This design was run with modified .lib files in place of the original ASAP7 PDK's. Gate delays, capacitances and power were changed (see the excerpt below), so these are not the results of the original ASAP7. The PDK's .lef, .gds and wire RC files are unchanged.

File: config.mk
export PLATFORM = asap7
export DESIGN_NAME = data_mem_arbiter
export DESIGN_NICKNAME = d
export VERILOG_FILES = /design/src/rtl/dmem_arb_pkg.sv /design/src/rtl/dmem_arb_owner_fifo.sv /design/src/rtl/data_mem_arbiter.sv
export SDC_FILE = /design/constraint.sdc
export NUM_CORES = 1
export LEC_CHECK = 0
export BUFFER_PORTS_ARGS = -buffer_cell BUFx3_ASAP7_75t_R
export CAP_MARGIN = 20
export CORE_MARGIN = 2
export CORE_UTILIZATION = 35
export CORNER = TC
export CTS_BUF_LIST = BUFx4_ASAP7_75t_R BUFx8_ASAP7_75t_R
export CTS_CLUSTER_SIZE = 10
export DETAILED_ROUTE_END_ITERATION = 16
export PLACE_DENSITY_LB_ADDON = 0.12
export SLEW_MARGIN = 20
export SYNTH_ARGS = -nofsm -noshare
export SYNTH_HDL_FRONTEND = slang
export SYNTH_SLANG_ARGS = --single-unit
export TC_NLDM_LIB_FILES = /design/modified/asap7sc7p5t_AO_RVT_TT_nldm_211120.lib /design/modified/asap7sc7p5t_INVBUF_RVT_TT_nldm_220122.lib /design/modified/asap7sc7p5t_OA_RVT_TT_nldm_211120.lib /design/modified/asap7sc7p5t_SIMPLE_RVT_TT_nldm_211120.lib /design/modified/asap7sc7p5t_SEQ_RVT_TT_nldm_220123.lib
File: constraint.sdc
# times in ps, capacitances in fF
create_clock -name clk_i -period 355 [get_ports clk_i]
set_input_delay 53.25 -clock clk_i [delete_from_list [all_inputs] [get_ports clk_i]]
set_output_delay 53.25 -clock clk_i [all_outputs]
set_load 2 [all_outputs]
File: src/rtl/dmem_arb_pkg.sv
// Shared types for the two-port data memory arbiter.
// Requester indices and owner FIFO entry format.
package dmem_arb_pkg;

  localparam int NUM_REQ = 2;

  typedef enum logic {
    REQ_CORE = 1'b0,
    REQ_AXI  = 1'b1
  } req_idx_t;

  typedef req_idx_t owner_entry_t;

  function automatic req_idx_t other_req(
    input req_idx_t i
  );
    return (i == REQ_CORE) ? REQ_AXI : REQ_CORE;
  endfunction

endpackage

File: src/rtl/dmem_arb_owner_fifo.sv
// In-order owner queue: records which requester owns
// each outstanding memory access.
import dmem_arb_pkg::*;

module dmem_arb_owner_fifo #(
  parameter  int DEPTH = 2,
  localparam int CW    = $clog2(DEPTH + 1)
) (
  input  logic         clk_i,
  input  logic         reset_i,
  input  logic         push_i,
  input  owner_entry_t push_data_i,
  input  logic         pop_i,
  output owner_entry_t head_o,
  output logic         full_o,
  output logic         empty_o,
  output logic [CW-1:0] count_o
);

  localparam int PW = (DEPTH > 1) ? $clog2(DEPTH) : 1;

  owner_entry_t  mem_q [DEPTH];
  logic [PW-1:0] wr_ptr_q;
  logic [PW-1:0] rd_ptr_q;
  logic [CW-1:0] count_q;
  logic          do_push;
  logic          do_pop;

  // Wrap explicitly so non-power-of-two depths work.
  function automatic logic [PW-1:0] bump(
    input logic [PW-1:0] p
  );
    if (p == PW'(DEPTH - 1)) return '0;
    return p + 1'b1;
  endfunction

  assign do_push = push_i & ~full_o;
  assign do_pop  = pop_i & ~empty_o;

  always_ff @(posedge clk_i) begin
    if (do_push) mem_q[wr_ptr_q] <= push_data_i;
  end

  always_ff @(posedge clk_i) begin
    if (reset_i) begin
      wr_ptr_q <= '0;
      rd_ptr_q <= '0;
      count_q  <= '0;
    end else begin
      if (do_push) wr_ptr_q <= bump(wr_ptr_q);
      if (do_pop)  rd_ptr_q <= bump(rd_ptr_q);
      unique case ({do_push, do_pop})
        2'b10:   count_q <= count_q + 1'b1;
        2'b01:   count_q <= count_q - 1'b1;
        default: count_q <= count_q;
      endcase
    end
  end

  assign head_o  = mem_q[rd_ptr_q];
  assign full_o  = (count_q == CW'(DEPTH));
  assign empty_o = (count_q == '0);
  assign count_o = count_q;

endmodule

File: src/rtl/data_mem_arbiter.sv
// Round-robin arbiter sharing one data memory port between
// the core and the AXI adapter, with in-order response routing.
import dmem_arb_pkg::*;

module data_mem_arbiter #(
  parameter int ADDR_WIDTH      = 32,
  parameter int DATA_WIDTH      = 32,
  parameter int MAX_OUTSTANDING = 2
) (
  input  logic                    clk_i,
  input  logic                    reset_i,

  input  logic                    req_0_req_i,
  output logic                    req_0_gnt_o,
  input  logic [ADDR_WIDTH-1:0]   req_0_addr_i,
  input  logic                    req_0_we_i,
  input  logic [DATA_WIDTH/8-1:0] req_0_be_i,
  input  logic [DATA_WIDTH-1:0]   req_0_wdata_i,
  output logic                    req_0_rvalid_o,
  output logic [DATA_WIDTH-1:0]   req_0_rdata_o,

  input  logic                    req_1_req_i,
  output logic                    req_1_gnt_o,
  input  logic [ADDR_WIDTH-1:0]   req_1_addr_i,
  input  logic                    req_1_we_i,
  input  logic [DATA_WIDTH/8-1:0] req_1_be_i,
  input  logic [DATA_WIDTH-1:0]   req_1_wdata_i,
  output logic                    req_1_rvalid_o,
  output logic [DATA_WIDTH-1:0]   req_1_rdata_o,

  output logic                    mem_req_o,
  input  logic                    mem_gnt_i,
  output logic [ADDR_WIDTH-1:0]   mem_addr_o,
  output logic                    mem_we_o,
  output logic [DATA_WIDTH/8-1:0] mem_be_o,
  output logic [DATA_WIDTH-1:0]   mem_wdata_o,
  input  logic                    mem_rvalid_i,
  input  logic [DATA_WIDTH-1:0]   mem_rdata_i,

  output logic                    busy_o,
  output logic                    err_o
);

  localparam int CW = $clog2(MAX_OUTSTANDING + 1);

  req_idx_t     sel;
  req_idx_t     last_q;
  req_idx_t     lock_idx_q;
  logic         lock_q;
  logic         err_q;
  logic         hs;
  logic         pop;
  logic         fifo_full;
  logic         fifo_empty;
  owner_entry_t fifo_head;
  logic [CW-1:0] fifo_count;

  // A pending request stays locked so memory never sees it change.
  always_comb begin
    sel = REQ_CORE;
    unique case (1'b1)
      lock_q:
        sel = lock_idx_q;
      ~lock_q & req_0_req_i & req_1_req_i:
        sel = other_req(last_q);
      ~lock_q & ~req_0_req_i & req_1_req_i:
        sel = REQ_AXI;
      default:
        sel = REQ_CORE;
    endcase
  end

  assign mem_req_o = (req_0_req_i | req_1_req_i | lock_q)
                   & ~fifo_full;
  assign hs        = mem_req_o & mem_gnt_i;

  assign mem_addr_o  = (sel == REQ_AXI) ? req_1_addr_i
                                        : req_0_addr_i;
  assign mem_we_o    = (sel == REQ_AXI) ? req_1_we_i
                                        : req_0_we_i;
  assign mem_be_o    = (sel == REQ_AXI) ? req_1_be_i
                                        : req_0_be_i;
  assign mem_wdata_o = (sel == REQ_AXI) ? req_1_wdata_i
                                        : req_0_wdata_i;

  assign req_0_gnt_o = hs & (sel == REQ_CORE);
  assign req_1_gnt_o = hs & (sel == REQ_AXI);

  assign pop = mem_rvalid_i & ~fifo_empty;

  assign req_0_rvalid_o = pop & (fifo_head == REQ_CORE);
  assign req_1_rvalid_o = pop & (fifo_head == REQ_AXI);
  assign req_0_rdata_o  = mem_rdata_i;
  assign req_1_rdata_o  = mem_rdata_i;

  always_ff @(posedge clk_i) begin
    if (reset_i) begin
      lock_q     <= 1'b0;
      lock_idx_q <= REQ_CORE;
      last_q     <= REQ_AXI;
      err_q      <= 1'b0;
    end else begin
      if (hs) begin
        lock_q <= 1'b0;
        last_q <= sel;
      end else if (mem_req_o) begin
        lock_q     <= 1'b1;
        lock_idx_q <= sel;
      end
      if (mem_rvalid_i & fifo_empty) err_q <= 1'b1;
    end
  end

  dmem_arb_owner_fifo #(
    .DEPTH (MAX_OUTSTANDING)
  ) u_owner_fifo (
    .clk_i       (clk_i),
    .reset_i     (reset_i),
    .push_i      (hs),
    .push_data_i (sel),
    .pop_i       (pop),
    .head_o      (fifo_head),
    .full_o      (fifo_full),
    .empty_o     (fifo_empty),
    .count_o     (fifo_count)
  );

  assign busy_o = (fifo_count != '0);
  assign err_o  = err_q;

endmodule

File: asap7_excerpts/config.mk
# From asap7/config.mk (excerpt)
# A value set with ?= is a default, which the design's own settings replace.
export DONT_USE_CELLS          = *x1p*_ASAP7* *xp*_ASAP7*
export DONT_USE_CELLS          += SDF* ICG*
export PLACE_DENSITY ?= 0.60
export MIN_ROUTING_LAYER       ?= M2
export MIN_CLK_ROUTING_LAYER   ?= M4
export MAX_ROUTING_LAYER       ?= M7
File: asap7_excerpts/tech.lef
# From asap7/lef/asap7_tech_1x_201209.lef (excerpt)
LAYER M2
  TYPE ROUTING ;
  DIRECTION HORIZONTAL ;
  WIDTH 0.018 ;
  PITCH 0.045 0.036 ;
END M2
LAYER M3
  TYPE ROUTING ;
  DIRECTION VERTICAL ;
  PITCH 0.036 ;
  WIDTH 0.018 ;
END M3
LAYER M4
  TYPE ROUTING ;
  DIRECTION HORIZONTAL ;
  PITCH 0.048 ;
  WIDTH 0.024 ;
END M4
LAYER M5
  TYPE ROUTING ;
  DIRECTION VERTICAL ;
  PITCH 0.048 ;
  WIDTH 0.024 ;
END M5
LAYER M6
  TYPE ROUTING ;
  DIRECTION HORIZONTAL ;
  PITCH 0.064 ;
  WIDTH 0.032 ;
END M6
LAYER M7
  TYPE ROUTING ;
  DIRECTION VERTICAL ;
  PITCH 0.064 ;
  WIDTH 0.032 ;
  TYPE ROUTING ;
  DIRECTION VERTICAL ;
END M7
# From asap7/lef/asap7sc7p5t_28_R_1x_220121a.lef (excerpt)
SITE asap7sc7p5t
  CLASS CORE ;
  SIZE 0.054 BY 0.270 ;
END asap7sc7p5t
File: asap7_excerpts/setRC.tcl
# From asap7/setRC.tcl (excerpt)
# Resistance in kohm and capacitance in fF, per um of wire. Final timing uses extracted values instead.
set_layer_rc -layer M2 -resistance 4.62311E-02 -capacitance 1.84542E-01
set_layer_rc -layer M3 -resistance 3.63251E-02 -capacitance 1.53955E-01
set_layer_rc -layer M4 -resistance 2.03083E-02 -capacitance 1.89434E-01
set_layer_rc -layer M5 -resistance 1.93005E-02 -capacitance 1.71593E-01
set_layer_rc -layer M6 -resistance 1.18619E-02 -capacitance 1.76146E-01
set_layer_rc -layer M7 -resistance 1.25311E-02 -capacitance 1.47030E-01
set_wire_rc -signal -resistance 3.23151E-02 -capacitance 1.73323E-01
set_wire_rc -clock -resistance 5.13971E-02 -capacitance 1.44549E-01
File: asap7_excerpts/modified/cells.lib
/* modified .lib (not the original values) */
/* An excerpt, not the whole library; the values are the modified ones that the flow read. Cells:
   for some kinds of gate, the type with the most total area after synthesis (run 1). Some cells of
   the worst setup path after synthesis (run 1) are included. Some of that path's arcs have their
   delay table, with only the index points near the path's slews and loads. Of an arc's conditions,
   only those that set its delay on the path are kept. The other tables are samples, cut to their
   first index points. Units and nominal conditions, the same in each file, are given once.
   Everything else is left out. */
/* /design/modified/asap7sc7p5t_AO_RVT_TT_nldm_211120.lib (modified) */
library (asap7sc7p5t_AO_RVT_TT_nldm_211120) {
  delay_model : table_lookup;
  capacitive_load_unit (1,ff);
  leakage_power_unit : "1pW";
  time_unit : "1ps";
  voltage_unit : "1V";
  nom_voltage : 0.7;
  lu_table_template (delay_template_7x7_x1) {
    variable_1 : input_net_transition;
    variable_2 : total_output_net_capacitance;
  }
  power_lut_template (power_template_7x7_x1) {
    variable_1 : input_transition_time;
    variable_2 : total_output_net_capacitance;
  }
  cell (AO21x2_ASAP7_75t_R) {
    area : 0.10206;
    leakage_power () {
      value : 107.281;
    }
    pin (Y) {
      direction : output;
      function : "(A1 * A2) + (B)";
      timing () {
        related_pin : "B";
        timing_sense : positive_unate;
        timing_type : combinational;
        when : "(!A1 * A2)";
        cell_fall (delay_template_7x7_x1) {
          index_1 ("5, 10, 20, 40");
          index_2 ("1.44, 2.88");
          values ( \
            "25.6233, 29.1423", \
            "26.8958, 30.4135", \
            "29.4813, 33.0233", \
            "34.4636, 37.9623" \
          );
        }
      }
      internal_power () {
        related_pin : "B";
        when : "(!A1 * !A2)";
        rise_power (power_template_7x7_x1) {
          index_1 ("5, 10");
          index_2 ("1.44, 2.88");
          values ( \
            "0.165617, 0.173862", \
            "0.162085, 0.169944" \
          );
        }
      }
    }
    pin (A1) {
      direction : input;
      capacitance : 0.456198;
      rise_capacitance : 0.456198;
      fall_capacitance : 0.449988;
    }
    pin (A2) {
      direction : input;
      capacitance : 0.468876;
      rise_capacitance : 0.468876;
      fall_capacitance : 0.468546;
    }
    pin (B) {
      direction : input;
      capacitance : 0.469406;
      rise_capacitance : 0.463469;
      fall_capacitance : 0.469406;
    }
  }
}
/* /design/modified/asap7sc7p5t_INVBUF_RVT_TT_nldm_220122.lib (modified) */
library (asap7sc7p5t_INVBUF_RVT_TT_nldm_211120) {
  lu_table_template (delay_template_7x7_x1) {
    variable_1 : input_net_transition;
    variable_2 : total_output_net_capacitance;
  }
  power_lut_template (power_template_7x7_x1) {
    variable_1 : input_transition_time;
    variable_2 : total_output_net_capacitance;
  }
  cell (BUFx2_ASAP7_75t_R) {
    area : 0.0729;
    leakage_power () {
      value : 130.969;
    }
    pin (Y) {
      direction : output;
      function : "A";
      internal_power () {
        related_pin : "A";
        rise_power (power_template_7x7_x1) {
          index_1 ("5, 10");
          index_2 ("1.44, 2.88, 5.76");
          values ( \
            "0.111228, 0.116547, 0.12135", \
            "0.108895, 0.113772, 0.119212" \
          );
        }
      }
    }
    pin (A) {
      direction : input;
      capacitance : 0.416738;
      rise_capacitance : 0.416738;
      fall_capacitance : 0.416699;
    }
  }
  cell (BUFx6f_ASAP7_75t_R) {
    area : 0.1458;
    pin (Y) {
      direction : output;
      function : "A";
      timing () {
        related_pin : "A";
        timing_sense : positive_unate;
        timing_type : combinational;
        cell_fall (delay_template_7x7_x1) {
          index_1 ("10, 20, 40");
          index_2 ("2.88, 5.76, 11.52");
          values ( \
            "18.0395, 20.3349, 24.1777", \
            "21.6856, 23.9485, 27.7916", \
            "27.8192, 30.1943, 34.171" \
          );
        }
      }
    }
    pin (A) {
      direction : input;
      capacitance : 0.938239;
      rise_capacitance : 0.937318;
      fall_capacitance : 0.938239;
    }
  }
  cell (INVx1_ASAP7_75t_R) {
    area : 0.04374;
    leakage_power () {
      value : 26.091;
    }
    pin (Y) {
      direction : output;
      function : "!A";
      timing () {
        related_pin : "A";
        timing_sense : negative_unate;
        timing_type : combinational;
        cell_rise (delay_template_7x7_x1) {
          index_1 ("5, 10, 20");
          index_2 ("0.72, 1.44, 2.88");
          values ( \
            "7.87415, 11.219, 17.7561", \
            "9.91727, 13.2421, 19.7367", \
            "13.2162, 17.4062, 24.1276" \
          );
        }
      }
    }
    pin (A) {
      direction : input;
      capacitance : 0.681921;
      rise_capacitance : 0.681921;
      fall_capacitance : 0.681612;
    }
  }
}
/* /design/modified/asap7sc7p5t_OA_RVT_TT_nldm_211120.lib (modified) */
library (asap7sc7p5t_OA_RVT_TT_nldm_211120) {
  lu_table_template (delay_template_7x7_x1) {
    variable_1 : input_net_transition;
    variable_2 : total_output_net_capacitance;
  }
  power_lut_template (power_template_7x7_x1) {
    variable_1 : input_transition_time;
    variable_2 : total_output_net_capacitance;
  }
  cell (OA211x2_ASAP7_75t_R) {
    area : 0.11664;
    pin (Y) {
      direction : output;
      function : "(A1 * B * C) + (A2 * B * C)";
      timing () {
        related_pin : "C";
        timing_sense : positive_unate;
        timing_type : combinational;
        when : "(A1 * A2 * B)";
        cell_fall (delay_template_7x7_x1) {
          index_1 ("20, 40, 80");
          index_2 ("1.44, 2.88");
          values ( \
            "69.0506, 75.7321", \
            "81.6294, 88.301", \
            "105.11, 111.89" \
          );
        }
      }
    }
    pin (A1) {
      direction : input;
      capacitance : 0.385593;
      rise_capacitance : 0.381667;
      fall_capacitance : 0.385593;
    }
    pin (A2) {
      direction : input;
      capacitance : 0.408357;
      rise_capacitance : 0.408154;
      fall_capacitance : 0.408357;
    }
    pin (B) {
      direction : input;
      capacitance : 0.311111;
      rise_capacitance : 0.311111;
      fall_capacitance : 0.306164;
    }
    pin (C) {
      direction : input;
      capacitance : 0.319519;
      rise_capacitance : 0.319519;
      fall_capacitance : 0.312726;
    }
  }
  cell (OA21x2_ASAP7_75t_R) {
    area : 0.10206;
    leakage_power () {
      value : 88.911;
    }
    pin (Y) {
      direction : output;
      function : "(A1 * B) + (A2 * B)";
      timing () {
        related_pin : "A2";
        timing_sense : positive_unate;
        timing_type : combinational;
        cell_fall (delay_template_7x7_x1) {
          index_1 ("10, 20");
          index_2 ("1.44, 2.88");
          values ( \
            "41.185, 46.8668", \
            "46.352, 52.0316" \
          );
        }
      }
      internal_power () {
        related_pin : "B";
        when : "(!A1 * A2)";
        rise_power (power_template_7x7_x1) {
          index_1 ("5, 10");
          index_2 ("1.44, 2.88");
          values ( \
            "0.127008, 0.133145", \
            "0.1243, 0.130253" \
          );
        }
      }
    }
    pin (A1) {
      direction : input;
      capacitance : 0.4382;
      rise_capacitance : 0.432245;
      fall_capacitance : 0.4382;
    }
    pin (A2) {
      direction : input;
      capacitance : 0.462064;
      rise_capacitance : 0.4613;
      fall_capacitance : 0.462064;
    }
    pin (B) {
      direction : input;
      capacitance : 0.452397;
      rise_capacitance : 0.452397;
      fall_capacitance : 0.446438;
    }
  }
}
/* /design/modified/asap7sc7p5t_SIMPLE_RVT_TT_nldm_211120.lib (modified) */
library (asap7sc7p5t_SIMPLE_RVT_TT_nldm_211120) {
  lu_table_template (delay_template_7x7_x1) {
    variable_1 : input_net_transition;
    variable_2 : total_output_net_capacitance;
  }
  cell (AND3x1_ASAP7_75t_R) {
    area : 0.08748;
    leakage_power () {
      value : 65.494;
    }
    pin (Y) {
      direction : output;
      function : "(A * B * C)";
      timing () {
        related_pin : "A";
        timing_sense : positive_unate;
        timing_type : combinational;
        cell_rise (delay_template_7x7_x1) {
          index_1 ("5, 10, 20");
          index_2 ("0.72, 1.44, 2.88");
          values ( \
            "20.37, 23.8876, 29.9034", \
            "21.5751, 25.1367, 31.0834", \
            "24.2405, 27.6998, 33.7051" \
          );
        }
      }
    }
    pin (A) {
      direction : input;
      capacitance : 0.607448;
      rise_capacitance : 0.606775;
      fall_capacitance : 0.607448;
    }
    pin (B) {
      direction : input;
      capacitance : 0.569605;
      rise_capacitance : 0.569605;
      fall_capacitance : 0.557334;
    }
    pin (C) {
      direction : input;
      capacitance : 0.568859;
      rise_capacitance : 0.568859;
      fall_capacitance : 0.555455;
    }
  }
  cell (NAND2x1_ASAP7_75t_R) {
    area : 0.08748;
    leakage_power () {
      value : 45.6178;
    }
    pin (Y) {
      direction : output;
      function : "(!A) + (!B)";
      timing () {
        related_pin : "A";
        timing_sense : negative_unate;
        timing_type : combinational;
        cell_rise (delay_template_7x7_x1) {
          index_1 ("5, 10, 20");
          index_2 ("0.72, 1.44, 2.88");
          values ( \
            "15.9807, 20.5456, 29.4491", \
            "18.6225, 23.3372, 32.2109", \
            "24.2561, 28.8819, 37.8657" \
          );
        }
      }
    }
    pin (A) {
      direction : input;
      capacitance : 0.990183;
      rise_capacitance : 0.990183;
      fall_capacitance : 0.953971;
    }
    pin (B) {
      direction : input;
      capacitance : 0.990331;
      rise_capacitance : 0.988843;
      fall_capacitance : 0.990331;
    }
  }
  cell (NOR2x1_ASAP7_75t_R) {
    area : 0.08748;
    leakage_power () {
      value : 70.574;
    }
    pin (Y) {
      direction : output;
      function : "(!A * !B)";
      timing () {
        related_pin : "A";
        timing_sense : negative_unate;
        timing_type : combinational;
        cell_rise (delay_template_7x7_x1) {
          index_1 ("5, 10");
          index_2 ("0.72, 1.44");
          values ( \
            "12.155, 15.8294", \
            "14.1242, 17.8276" \
          );
        }
      }
    }
    pin (A) {
      direction : input;
      capacitance : 0.811102;
      rise_capacitance : 0.780632;
      fall_capacitance : 0.811102;
    }
    pin (B) {
      direction : input;
      capacitance : 0.823916;
      rise_capacitance : 0.823916;
      fall_capacitance : 0.821915;
    }
  }
  cell (OR3x1_ASAP7_75t_R) {
    area : 0.08748;
    leakage_power () {
      value : 59.2719;
    }
    pin (Y) {
      direction : output;
      function : "(A) + (B) + (C)";
      timing () {
        related_pin : "A";
        timing_sense : positive_unate;
        timing_type : combinational;
        cell_rise (delay_template_7x7_x1) {
          index_1 ("5, 10");
          index_2 ("0.72, 1.44, 2.88");
          values ( \
            "17.03, 20.9472, 28.3913", \
            "19.1749, 23.0847, 30.5405" \
          );
        }
      }
    }
    pin (A) {
      direction : input;
      capacitance : 0.561934;
      rise_capacitance : 0.561934;
      fall_capacitance : 0.559941;
    }
    pin (B) {
      direction : input;
      capacitance : 0.525409;
      rise_capacitance : 0.514656;
      fall_capacitance : 0.525409;
    }
    pin (C) {
      direction : input;
      capacitance : 0.525681;
      rise_capacitance : 0.513924;
      fall_capacitance : 0.525681;
    }
  }
}
/* /design/modified/asap7sc7p5t_SEQ_RVT_TT_nldm_220123.lib (modified) */
library (asap7sc7p5t_SEQ_RVT_TT_nldm_220123) {
  lu_table_template (delay_template_7x7) {
    variable_1 : input_net_transition;
    variable_2 : total_output_net_capacitance;
  }
  cell (DFFHQNx1_ASAP7_75t_R) {
    area : 0.2916;
    leakage_power () {
      value : 133.247;
    }
    pin (QN) {
      direction : output;
      function : "IQN";
      timing () {
        related_pin : "CLK";
        timing_sense : non_unate;
        timing_type : rising_edge;
        cell_fall (delay_template_7x7) {
          index_1 ("5, 10, 20");
          index_2 ("2.88, 5.76, 11.52");
          values ( \
            "58.3555, 70.6575, 91.0828", \
            "60.0763, 72.3787, 92.7989", \
            "63.3148, 75.6203, 96.0476" \
          );
        }
      }
    }
    pin (CLK) {
      direction : input;
      capacitance : 0.531704;
      rise_capacitance : 0.531403;
      fall_capacitance : 0.531704;
    }
    pin (D) {
      direction : input;
      capacitance : 0.625881;
      rise_capacitance : 0.625881;
      fall_capacitance : 0.622391;
    }
    ff (IQN,IQNN) {
      clocked_on : "CLK";
      next_state : "!D";
    }
  }
}
# results with the modified .lib
# Use of the excerpt's cells after synthesis (run 1)
# synth_cell_usage
lib_cell,count,area_um2
OA21x2,75,7.654
AO21x2,69,7.042
BUFx2,81,5.905
DFFHQNx1,11,3.208
BUFx6f,7,1.021
NOR2x1,7,0.612
NAND2x1,5,0.437
INVx1,9,0.394
AND3x1,4,0.350
OA211x2,3,0.350
OR3x1,3,0.262
other types (16),25,3.106
total,299,30.341

# Worst setup path after synthesis (run 1), arc by arc
# No wires, ideal clock.
# synth_path_start
path_type,reg2out
launch_clk_at_ps,0.0
# synth_path_arcs
lib_cell,arc,edges,input_slew_ps,fanout,output_load_fF,cell_delay_ps
DFFHQNx1,CLK->QN,rise->fall,0.0,6,3.45,59.1
OA211x2,C->Y,fall->fall,38.2,2,1.43,80.5
BUFx6f,A->Y,fall->fall,25.6,10,10.09,28.6
BUFx6f,A->Y,fall->fall,16.8,10,4.62,21.9
OA21x2,A2->Y,fall->fall,10.2,1,0.47,37.5
AO21x2,B->Y,fall->fall,13.3,1,2.00,29.1
# synth_capture
arrival_time_ps,256.6
required_time_ps,301.8
setup_slack_ps,45.1

# results with the modified .lib
==> Implementation_results.wiki, run 1 <==
{| class="wikitable"
! Metric !! Value
|-
| Status || complete, but fails checks
|-
| Violations in the final reports || negative setup slack
|-
| Vias per Instance || 6.66
|-
| Class of the most critical setup path || flip-flop to output pin
|-
| Sequential cell area || 3.21 sq um
|-
| Crit path capture type || output pin
|-
| Gate count of the mapped netlist || 299
|-
| Overall global routing resource usage || 8.65%
|-
| Post-layout worst setup margin || -12.1 ps
|-
| Total via count after detailed routing || 3450
|-
| Final critical-path required period || 367 ps
|-
| Clock tree sinks || 11
|-
| Horizontal extent of the die || 13.3 microns
|-
| Category of the worst setup path launch point || flip-flop
|-
| Post-route cell area || 51.4 sq um
|-
| Worst-case vdd ir drop || 1160 uV
|-
| Leakage dissipation || 47.5 nW
|-
| Final-report hold violation count || 0
|-
| Number of nets in the layout || 629
|-
| Clk_skew || 1.44 ps
|-
| Max_cap viols || 0
|-
| Min-Delay Path Class || primary input to flip-flop
|-
| Data required time at the worst endpoint || 302 ps
|-
| Worst EP arrival || 314 ps
|-
| Hold wc startpoint || reset_i
|-
| Buffer cell driving the clock tree root || BUFx4_ASAP7_75t_R
|-
| Overall Power || 0.232 mW
|-
| Unrepaired setup endpoints after global routing || true
|-
| Final design utilization || 62.5%
|-
| Routed wire length || 1430 microns
|-
| Timing endpoint of the critical path || mem_wdata_o[22]
|-
| Max-Slew Margin vs Limit || 81.0%
|-
| Post-synthesis sequential element count || 11
|-
| Final estimated routing congestion in global placement || 0.557
|-
| Post-Synthesis Cell Area || 30.3 sq um
|-
| Final global-route overflow total || 0
|-
| Max H-tree Level || 1
|-
| Average cell area after synthesis || 0.101 sq um
|-
| Fill cells || 447
|-
| Post-detailed-route wirelength per cell || 2.77 microns
|-
| Via count of the first global-routing pass || 3058
|-
| Setup-violating endpoint count in the final report || 66
|-
| Power density of the placed cells || 4510 mW/mm^2
|-
| Detail Route Antenna Nets || 0
|-
| Std-Cell Core Area || 82.3 sq um
|-
| Cell area after placement || 44.8 sq um
|-
| Drt first-iter violations || 47
|-
| Pins Over Slew Limit || 0
|-
| Library cells used by synthesis || 27
|-
| Clock latency of the later-clocked register in the worst-skew pair || 48 ps
|-
| Die Y-Extent || 13.3 microns
|-
| Final routed DRC violation total || 0
|-
| Highest clock rate || 2.72 GHz
|-
| Die area || 177 sq um
|-
| Floorplan row count || 33
|-
| Starting density of the core || 36.9%
|-
| Synth-to-layout area growth || 69.4%
|-
| Primary flip-flop cell chosen by synthesis mapping || DFFHQNx1_ASAP7_75t_R
|-
| Source of the worst register-to-register timing path || lock_q
|-
| FF-to-FF path depth || 6
|-
| 1st-pass router iterations || 3
|-
| Post-DP HPWL || 1160 microns
|-
| Share of flip-flops with an asynchronous set or reset after synthesis || 0%
|-
| Crit-path max FO || 7
|-
| Source of the critical timing path || lock_q
|-
| CTS Buffer Depth || 2
|-
| Reg-to-reg endpoint || u_owner_fifo.mem_q[1]
|-
| Area of the multi-input gates || 19.2 sq um
|-
| Warning count from the yosys run || 1
|-
| Fraction of final layout cells with drive strength greater than 1 || 88.9%
|-
| Worst setup slack after placement || 12.9 ps
|-
| CTS clock-pin slew for the worst setup and hold paths || 17 ps
|-
| Largest net degree at the start of global routing || 51
|-
| Nets in the synthesized netlist || 475
|-
| Sequential fraction of the synthesis area || 10.6%
|-
| TritonCTS clock tree || done
|-
| Worst reg-to-reg setup slack || 77 ps
|-
| N_diodes || 0
|-
| I/O pin cnt || 316
|-
| Number of clock buffers inserted by TritonCTS || 3
|-
| Number of I/O port buffers || 219
|-
| Share of the cycle needed by the critical path after routing || 103%
|-
| Worst-Margin Slew || 60.8 ps
|-
| Global-route wire length before repair || 1930 microns
|}
-- critical path, stage by stage, from the launching register on --
cell and delay [ps]:
DFFHQNx1_ASAP7_75t_R 51, OA211x2_ASAP7_75t_R 72, BUFx6f_ASAP7_75t_R 30, BUFx12f_ASAP7_75t_R 22, OA21x2_ASAP7_75t_R 40, AO21x2_ASAP7_75t_R 28
BUFx6f_ASAP7_75t_R 18
-- repair_timing --
action                                  4_1_cts  5_1_grt
hold buffers                                  0        0
endpoints found under the setup margin       70       71
hold endpoints to repair                      0        0
pin swaps                                     2        3
setup buffers                                 0        5
gates resized for setup                      60       35
gates cloned                                  1        7
-- sequential cells by signal, summed over array words and instances (netlist names), named ones only --
name	cells
u_owner_fifo.count_o	2
err_o	1
lock_idx_q	1
last_q	1
u_owner_fifo.mem_q	2
u_owner_fifo.rd_ptr_q	1
u_owner_fifo.wr_ptr_q	1
lock_q	1
-- layout make-up --
cell class                      count  area share [%]
Multi-Input combinational cell    185            37.3
Sequential cell                    11            6.24
Timing Repair Buffer              242            51.0
Clock buffer                        4           0.794
Tap cell                           66            3.74
Inverter                           10           0.879
-- cells by family after synthesis --
kind of cell,count (synthesis),share of synthesized area [%]
AOI/OAI and AO/OA,159,54.9
buffers and inverters,103,26.4
and+or+nand+nor,26,8.07
DFF,11,10.6
-- per-stage QoR --
step | std cells | hold WS, ps | TNS [ps]
after global placement | 501 | 65.4 | 0
after detailed placement | 501 | 65.5 | 0
after global routing | 518 | 16.0 | -1180
final | 518 | 16.8 | -575
after CTS | 506 | 16.5 | -360
after floorplan | 299 | 48.3 | 0
-- layout by cell type, fill, tap and decap left out, types with 2 or more instances in the layout --
cell	netlist	final
BUFx4f_ASAP7_75t_R	1	4
INVx1_ASAP7_75t_R	9	9
DFFHQNx1_ASAP7_75t_R	11	11
NOR2x1_ASAP7_75t_R	7	6
NOR2x2_ASAP7_75t_R	1	2
OR3x1_ASAP7_75t_R	3	3
BUFx12f_ASAP7_75t_R	1	7
AO21x2_ASAP7_75t_R	69	69
BUFx3_ASAP7_75t_R	3	167
AO221x2_ASAP7_75t_R	2	2
BUFx4_ASAP7_75t_R	0	4
BUFx6f_ASAP7_75t_R	7	64
OAI21x1_ASAP7_75t_R	4	4
AND3x1_ASAP7_75t_R	4	4
OA21x2_ASAP7_75t_R	75	75
OA211x2_ASAP7_75t_R	3	3
NAND2x1_ASAP7_75t_R	5	5
AOI21x1_ASAP7_75t_R	3	3
OR4x1_ASAP7_75t_R	2	2
-- cells in the mapped netlist (4+ instances only) --
cell	instances	share of area, %
AND3x1_ASAP7_75t_R	4	1.2
AO21x2_ASAP7_75t_R	69	23
BUFx2_ASAP7_75t_R	81	19
BUFx6f_ASAP7_75t_R	7	3.4
DFFHQNx1_ASAP7_75t_R	11	11
INVx1_ASAP7_75t_R	9	1.3
NAND2x1_ASAP7_75t_R	5	1.4
NOR2x1_ASAP7_75t_R	7	2.0
OA21x2_ASAP7_75t_R	75	25
OAI21x1_ASAP7_75t_R	4	1.5
-- layer usage --
layer	routed length, microns	track usage [%]	up-vias
M7	0	0	-
M6	20	1.20	0
M5	149	4.97	51
M4	319	9.26	151
M3	503	13.3	334
M2	441	15.4	1633
M1	-	-	1281
-- power breakdown --
group / total, mW / internal [mW] / switching (mW)
clock: 0.0257 / 0.0129 / 0.0128
combinational: 0.173 / 0.102 / 0.0710
sequential: 0.0326 / 0.0302 / 0.00248
-- worst min path at each step --
stage | end | slack, ps | cells past startpoint
4_1_cts | lock_q | 17 | 2
2_1_floorplan | lock_q | 48 | 1
5_1_grt | lock_q | 16 | 2
6_report | lock_q | 17 | 2
3_5_place_dp | u_owner_fifo.wr_ptr_q | 66 | 1
3_3_place_gp | u_owner_fifo.wr_ptr_q | 65 | 1
(Power assumes the default switching activity.)
==> inputs of run 2 (changes only) <==
--- a/config.mk
+++ b/config.mk
@@ -14,6 +14,7 @@
 export CTS_CLUSTER_SIZE = 10
 export DETAILED_ROUTE_END_ITERATION = 16
 export PLACE_DENSITY_LB_ADDON = 0.12
+export SKIP_CTS_REPAIR_TIMING = 1
 export SLEW_MARGIN = 20
 export SYNTH_ARGS = -nofsm -noshare
 export SYNTH_HDL_FRONTEND = slang
# results with the modified .lib
==> Implementation_results.wiki, run 2 (synthesis results as in run 1) <==
{| class="wikitable"
! Metric !! Value
|-
| Fill cells || 448
|-
| Final Instance Count excl. Fillers || 515
|-
| Via count of the first global-routing pass || 2972
|-
| Routed wire length || 1410 microns
|-
| Final global-route overflow total || 0
|-
| Power density of the placed cells || 4490 mW/mm^2
|-
| Starting density of the core || 36.9%
|-
| Buffer cell driving the clock tree root || BUFx4_ASAP7_75t_R
|-
| Fraction of final layout cells with drive strength greater than 1 || 88.6%
|-
| Max_cap viols || 0
|-
| Clock tree sinks || 11
|-
| Detail Route Antenna Nets || 0
|-
| Status || complete, but fails checks
|-
| Class of the most critical setup path || flip-flop to output pin
|-
| Unrepaired setup endpoints after global routing || true
|-
| CTS Buffer Depth || 2
|-
| Vias per Instance || 6.50
|-
| Clock latency of the later-clocked register in the worst-skew pair || 49 ps
|-
| Std-Cell Core Area || 82.3 sq um
|-
| Floorplan row count || 33
|-
| Die Y-Extent || 13.3 microns
|-
| CP max stage cell || OA211x2_ASAP7_75t_R
|-
| Largest net degree at the start of global routing || 51
|-
| Area of the multi-input gates || 19.1 sq um
|-
| Final critical-path required period || 365 ps
|-
| Post-DP HPWL || 1160 microns
|-
| Max H-tree Level || 1
|-
| Data required time at the worst endpoint || 302 ps
|-
| Final estimated routing congestion in global placement || 0.557
|-
| Horizontal extent of the die || 13.3 microns
|-
| Highest clock rate || 2.74 GHz
|-
| I/O pin cnt || 316
|-
| Total via count after detailed routing || 3348
|-
| Commonest cells after routing, fill and taps aside || 200 x BUFx3_ASAP7_75t_R, 75 x OA21x2_ASAP7_75t_R, 69 x AO21x2_ASAP7_75t_R
|-
| Worst-Margin Slew || 60.2 ps
|-
| Setup-violating endpoint count in the final report || 64
|-
| Category of the worst setup path launch point || flip-flop
|-
| Cell repeated most along the worst path || BUFx6f_ASAP7_75t_R
|-
| N_diodes || 0
|-
| Die area || 177 sq um
|-
| Post-detailed-route wirelength per cell || 2.74 microns
|-
| Number of I/O port buffers || 219
|-
| Worst EP arrival || 312 ps
|-
| Final-report hold violation count || 0
|-
| Global-route wire length before repair || 1880 microns
|-
| CTS clock-pin slew for the worst setup and hold paths || 17 ps
|-
| Drt first-iter violations || 22
|-
| Overall global routing resource usage || 8.45%
|-
| Summed negative setup slack over all endpoints || -310 ps
|-
| Series of cell instances along the critical path || OA211x2 -> BUFx6f -> BUFx6f -> OA21x2 -> AO21x2 -> BUFx3
|-
| Number of clock buffers inserted by TritonCTS || 3
|-
| Most common library cell in the layout ignoring fill and taps || BUFx3_ASAP7_75t_R
|-
| Violations in the final reports || negative setup slack
|-
| Share of the cycle needed by the critical path after routing || 103%
|-
| Worst-case vdd ir drop || 1180 uV
|-
| Crit-path max FO || 12
|-
| Final routed DRC violation total || 0
|-
| Pins Over Slew Limit || 0
|-
| Leakage dissipation || 42.9 nW
|-
| Max-Slew Margin vs Limit || 81.2%
|-
| Crit path capture type || output pin
|-
| Clk_skew || 1.60 ps
|-
| TritonCTS clock tree || done
|-
| Cell area after placement || 44.8 sq um
|-
| Synth-to-layout area growth || 60.5%
|-
| Sequential cell area || 3.21 sq um
|-
| Post-layout worst setup margin || -10.3 ps
|-
| Delay of the slowest critical-path stage || 69 ps
|-
| Min-Delay Path Class || primary input to flip-flop
|-
| 1st-pass router iterations || 4
|-
| Crit path buf inv count || 3
|-
| Number of placed cells counting well taps || 501
|-
| Number of nets in the layout || 626
|-
| Kind of cell adding the most delay to the critical path || compound AO/OA/AOI/OAI gates
|-
| Post-route cell area || 48.7 sq um
|}
## run 2: changes by cell type in the layout (fill, tap and decap cells not counted)
cell / delta
BUFx4f_ASAP7_75t_R: -3
NOR2x2_ASAP7_75t_R: -1
BUFx12f_ASAP7_75t_R: -3
BUFx3_ASAP7_75t_R: +33
BUFx5_ASAP7_75t_R: +1
BUFx6f_ASAP7_75t_R: -31
NOR2x1_ASAP7_75t_R: +1
## run 2: worst paths after layout
path | startpoint | end | slack, ps | cells after the start
setup / recovery | lock_q | mem_wdata_o[17] | -10 | 6
hold / removal | reset_i | lock_q | 17 | 2
setup reg to reg | lock_q | last_q | 94 | 6
hold reg to reg | u_owner_fifo.wr_ptr_q | u_owner_fifo.wr_ptr_q | 65 | 1
## run 2: power breakdown
part / switching (mW) / internal [mW]
Clock: 0.0131 / 0.0129
Combinational: 0.0677 / 0.0925
Sequential: 0.00246 / 0.0302
Total: 0.0832 / 0.136
## run 2: layer usage
| metal | vias up | routed length (microns) | global-route usage, % |
|---|---|---|---|
| M1 | 1275 | - | - |
| M5 | 51 | 148 | 4.90 |
| M3 | 308 | 487 | 12.5 |
| M4 | 154 | 312 | 9.35 |
| M2 | 1560 | 440 | 15.2 |
| M7 | - | 0 | 0 |
| M6 | 0 | 20 | 1.20 |
## run 2: final cells by class
cell class                      count  area share [%]
Tap cell                           66            3.95
Clock buffer                        4           0.838
Multi-Input combinational cell    185            39.3
Inverter                           10           0.928
Timing Repair Buffer              239            48.4
Sequential cell                    11            6.59
## run 2: through the flow
stage	hold WS [ps]	util (%)	total power, mW	setup slack, ps
after floorplan	48.3	-	0.136	45.1
after global placement	65.4	54.5	0.179	14.6
after detailed placement	65.5	54.5	0.180	12.9
after CTS	16.5	55.0	0.205	-28.9
after global routing	16.0	59.2	0.230	-18.9
final	16.7	59.2	0.219	-10.3
